File: src/rtl/pc_sequencer.sv
// pc_sequencer: multi-cycle PC controller for KGP_RISC.
// Sequences fetch/exec/memory-wait and selects the next PC.
module pc_sequencer #(
    parameter int              PC_W        = 8,
    parameter logic [PC_W-1:0] RESET_PC    = '0,
    parameter int              MEM_TIMEOUT = 15
) (
    input  logic            clk,
    input  logic            rst,
    input  logic            run,
    input  logic            halt_req,
    input  logic            imem_ready,
    input  logic            is_branch,
    input  logic            branch_taken,
    input  logic            is_jal,
    input  logic            is_ret,
    input  logic [PC_W-1:0] target,
    input  logic [PC_W-1:0] ret_addr,
    input  logic            mem_op,
    input  logic            dmem_done,
    output logic [PC_W-1:0] pc,
    output logic            imem_req,
    output logic            ir_load,
    output logic            exec_en,
    output logic            link_we,
    output logic [PC_W-1:0] link_addr,
    output logic            wrap,
    output logic            err,
    output logic [2:0]      state
);
    typedef enum logic [2:0] {
        S_IDLE    = 3'd0,
        S_FETCH   = 3'd1,
        S_EXEC    = 3'd2,
        S_MEMWAIT = 3'd3,
        S_HALT    = 3'd4,
        S_ERROR   = 3'd5
    } state_t;
    state_t          r_state, w_next;
    logic [PC_W-1:0] r_pc, w_pc_inc, w_pc_nxt;
    logic [7:0]      r_cnt;
    logic            r_imem_req, r_exec_en, r_wrap, r_err;
    logic            w_taken, w_seq, w_timeout;
    assign w_pc_inc  = r_pc + 1'b1;
    assign w_taken   = is_branch && branch_taken;
    assign w_seq     = !is_ret && !is_jal && !w_taken;
    assign w_pc_nxt  = is_ret ? ret_addr : (is_jal || w_taken) ? target : w_pc_inc;
    // counter holds the number of MEMWAIT cycles already completed
    assign w_timeout = r_cnt == 8'(MEM_TIMEOUT - 1);
    always_comb begin
        w_next = r_state;
        case (r_state)
            S_IDLE:    w_next = run ? S_FETCH : S_IDLE;
            S_FETCH:   w_next = halt_req ? S_HALT : imem_ready ? S_EXEC : S_FETCH;
            S_EXEC:    w_next = mem_op ? S_MEMWAIT : halt_req ? S_HALT : S_FETCH;
            S_MEMWAIT: w_next = dmem_done ? (halt_req ? S_HALT : S_FETCH) : w_timeout ? S_ERROR : S_MEMWAIT;
            S_HALT:    w_next = run ? S_FETCH : S_HALT;
            S_ERROR:   w_next = S_ERROR;
            default:   w_next = S_IDLE;
        endcase
    end
    always_ff @(posedge clk) begin
        if (rst) begin
            r_state    <= S_IDLE;
            r_pc       <= RESET_PC;
            r_cnt      <= '0;
            r_imem_req <= 1'b0;
            r_exec_en  <= 1'b0;
            r_wrap     <= 1'b0;
            r_err      <= 1'b0;
        end else begin
            r_state    <= w_next;
            r_cnt      <= (r_state == S_MEMWAIT) ? r_cnt + 8'd1 : 8'd0;
            r_imem_req <= w_next == S_FETCH;
            r_exec_en  <= w_next == S_EXEC;
            r_err      <= w_next == S_ERROR;
            if (r_state == S_EXEC) r_pc <= w_pc_nxt;
            if (r_state == S_EXEC && w_seq && &r_pc) r_wrap <= 1'b1;
        end
    end
    assign pc        = r_pc;
    assign imem_req  = r_imem_req;
    assign exec_en   = r_exec_en;
    assign ir_load   = (r_state == S_FETCH) && !halt_req && imem_ready;
    assign link_we   = (r_state == S_EXEC) && is_jal && !is_ret;
    assign link_addr = link_we ? w_pc_inc : '0;
    assign wrap      = r_wrap;
    assign err       = r_err;
    assign state     = r_state;
endmodule

File: config.mk
export PLATFORM = asap7
export DESIGN_NAME = pc_sequencer
export DESIGN_NICKNAME = d
export VERILOG_FILES = /design/src/rtl/pc_sequencer.sv
export SDC_FILE = /design/constraint.sdc
export NUM_CORES = 1
export LEC_CHECK = 0
export BUFFER_PORTS_ARGS = -buffer_cell BUFx4_ASAP7_75t_R
export CORE_AREA = 1.5 1.5 9 9.2
export CORNER = TC
export CTS_CLUSTER_SIZE = 30
export DETAILED_ROUTE_END_ITERATION = 12
export DIE_AREA = 0 0 10.5 10.7
export HOLD_SLACK_MARGIN = 6.0
export PLACE_DENSITY = 0.65
export SLEW_MARGIN = 20
export SYNTH_ARGS = -nofsm -noshare
export SYNTH_HDL_FRONTEND = slang
export SYNTH_SLANG_ARGS = --single-unit
File: constraint.sdc
# times in ps, capacitances in fF
create_clock -name clk -period 560 [get_ports clk]
set_clock_uncertainty 15 [all_clocks]
set_input_delay 56 -clock clk [delete_from_list [all_inputs] [get_ports clk]]
set_output_delay 56 -clock clk [all_outputs]
set_load 2 [all_outputs]
==> results.md <==
- Status: completed
- Crit path top cell by count: AND3x1
- Crit path max-delay family: simple AND/OR/NAND/NOR gates
- Core Region: 56.34 sq um
- Via density: 6.070
- Fin cells: 285
- Ports: 52
- Post-Route WL: 476 um
- Nets: 257
- Largest net degree at the start of global routing: 13
- Tcrit/Tclk final: 73.96%
- Worst Path Required: 489 ps
- Max-cap viol count: 0
- Commonest cells post-synth: 24 x INVx1, 23 x DFFHQNx1, 19 x AND2x2
- Vias in the first global route: between 1500 and 2000
- Fin Setup TNS: 0 ps
- Antenna-violating nets left: 0
- Fin util: 49.51%
- Startpoint class of the critical path: register
- Post-CTS Hold Fix Bufs: 0
- Gr ovfl total: 0
- Detailed Routing Iterations Pass 1: 2
- Final Setup Violations: 0
- Die area: around 110 sq um
- Synth top area cells: DFFHQNx1 31%, AND2x2 7.7%, AO21x1 6.5%, INVx1 4.9%, NAND2x1 4.9%
- Clock latency on the worst-skew pair: 48 ps
- Clk root buf: BUFx2
- Power Total: roughly 0.099 mW
- Hold crit path type: primary input to register
- Worst path slowest cell: DFFHQNx1
- Leak Pwr: between 20 and 30 nW
- # DRC: 0
- Top cell type by total area after synthesis: DFFHQNx1
- Htree depth: 1
- Yosys top cell area share: 31.14%
- Area grow syn2layout: 29.52%
- Slew @ Worst Pin: 90.83 ps
- Comb pwr share: 24.3%
- Most common flop cell mapped by yosys: DFFHQNx1
- Adder-cell share of the synthesized area: 0%
- Fillcell total: ~310
- Xor and xnor area share after synthesis: 5.213%
- Asr flop ratio synth: 0%
- Clk pwr share: approximately 22%
- Drt wl/cell: roughly 1.7 um
- Buf+Inv Stages, Crit Path: 2
- P_sw: 0.02743 mW
- DIE WIDTH: ~11 um
- Internal power: 0.07136 mW
- Max-slew violations: 0
- Slew HR: a little under three quarters
- DR iter-0 viols: between 40 and 50
- Peak Freq: 2415 MHz
- Yosys cell types: 29
- Via count: 1730
- Syn Nets: 210
- Synth Cell Area: 21.54 sq um
- Simple-Gate Fraction of Synth Area: 31.01%
- Crit path cell chain: INVx4 > AND3x1 > AND3x1 > AND3x1 > BUFx4
- Critical path class: register to output pin
- Avg Cell Area, Syn: 0.1177 sq um
- Sequential area share after synthesis: 31.14%
- Yosys warns: 1
- RSZ-0062 raised after global routing: false
- CTS tree: built
- Routability cong.: between 0.5 and 0.6
- Main combinational cell family by area after synthesis: simple AND/OR/NAND/NOR gates
- Half-perimeter wire length after placement: 381.9 um
- Row count: 28
- Die Ht: 10.70 um
- Postcts setup bufs: 0
- Clk buf depth: 2
- Reg power frac: a little over half
- Post-CTS sizing: 0
- IO buf count: 51
- ANT cells: 0
- Synthesized instance count: 183
- Worst Path Arrival: 343 ps
- Area fraction in compound gates after synthesis: 23.22%
- Slowest stage delay, CP: 92 ps
- Post-layout minimum cycle time: 414.1 ps
- Share of cells above drive strength 1: 44.54%
- Worst vdd rail ir drop: 0.8991 mV
- Switching Share: 27.76%
- Pwr dens: 3543 nW/um^2
- Initial core utilization: 38.23%
- Post-placement cell count: 281
- Most frequent cell after synthesis: INVx1
- Fin. Hold Viols: 0
- CP Capture Type: output pin
- Clock buffer count from CTS: 3
- Clock Pin Slew Worst Setup and Hold Paths: 39 ps
- First-pass GRT wire length: 776 um
- CTS sink count: 23
- CP Max Fanout: 10
- Gr usage total: 5.271%
- Synthesized flop and latch total: 23
## final timing paths
check                start      endpoint  slack (ps)  depth (start not counted)
setup / recovery  state[1]  link_addr[6]         146                          5
hold / removal         rst         pc[7]          10                          2
setup reg to reg  state[1]      imem_req         263                          5
hold reg to reg       wrap          wrap          38                          1
## sequential cells by signal, indices dropped and copies added (netlist names)
name      cells
exec_en       1
r_cnt         8
wrap          1
imem_req      1
err           1
state         3
pc            8
## cell usage in the layout, fill, tap and decap left out, types with 5 or more instances in the layout
| cell type | n |
|---|---|
| AND3x1 | 11 |
| OA21x2 | 7 |
| OA211x2 | 8 |
| AND2x2 | 19 |
| AOI21x1 | 6 |
| INVx1 | 24 |
| BUFx4 | 51 |
| OR3x1 | 12 |
| NAND2x1 | 12 |
| AND4x1 | 5 |
| DFFHQNx1 | 23 |
| AO21x1 | 16 |
## power groups by stage
stage	sequential (mW)	clock, mW	combinational [mW]
floorplan	0.0541	0	0.0160
global placement	0.0549	0	0.0241
detailed placement	0.0549	0	0.0241
CTS	0.0527	0.0226	0.0242
global route	0.0528	0.0240	0.0253
finish	0.0527	0.0221	0.0240
## metrics by stage
step	hold WS, ps	area (sq um)	worst slack (ps)
detailed placement	39.01	27.60	206.8
global route	8.765	27.89	130.7
floorplan	36.96	21.53	263.2
finish	9.624	27.89	145.9
global placement	39.09	27.60	211.4
CTS	9.172	27.89	144.4
## per-layer routing
metal / vias up / global-route usage, % / wire (um) / share of wire (%)
M1: 718 / - / - / -
M2: 899 / 11.67 / 194 / 41
M3: 79 / 9.533 / 208 / 44
M4: 34 / 1.686 / 34 / 7.1
M5: 0 / 2.952 / 39 / 8.2
M6: 0 / 0 / 0 / 0
M7: - / 0 / 0 / 0
## cell families after synthesis
| group | count (synthesis) |
|---|---|
| DFF | 23 |
| AOI/OAI and AO/OA | 46 |
| and+or+nand+nor | 71 |
| buffers and inverters | 36 |
| xor gates and xnor gates | 7 |
## worst register-to-register path, delay by kind of cell, from the launching register on
family / cells / stage delay (ps)
compound gates: 2 / 90
flops: 1 / 92
buf+inv: 1 / 25
simple gates: 2 / 80
## layout make-up
cell class | instances | area (sq um) | share of cell area [%]
multi-input cells | 124 | 12.80 | 45.90
inverters | 27 | 1.254 | 4.496
repair buffers | 51 | 5.205 | 18.66
flip-flops and latches | 23 | 6.707 | 24.05
clock buffers | 4 | 0.2916 | 1.045
well taps | 56 | 1.633 | 5.855
Power figures use the tool's default switching activity.
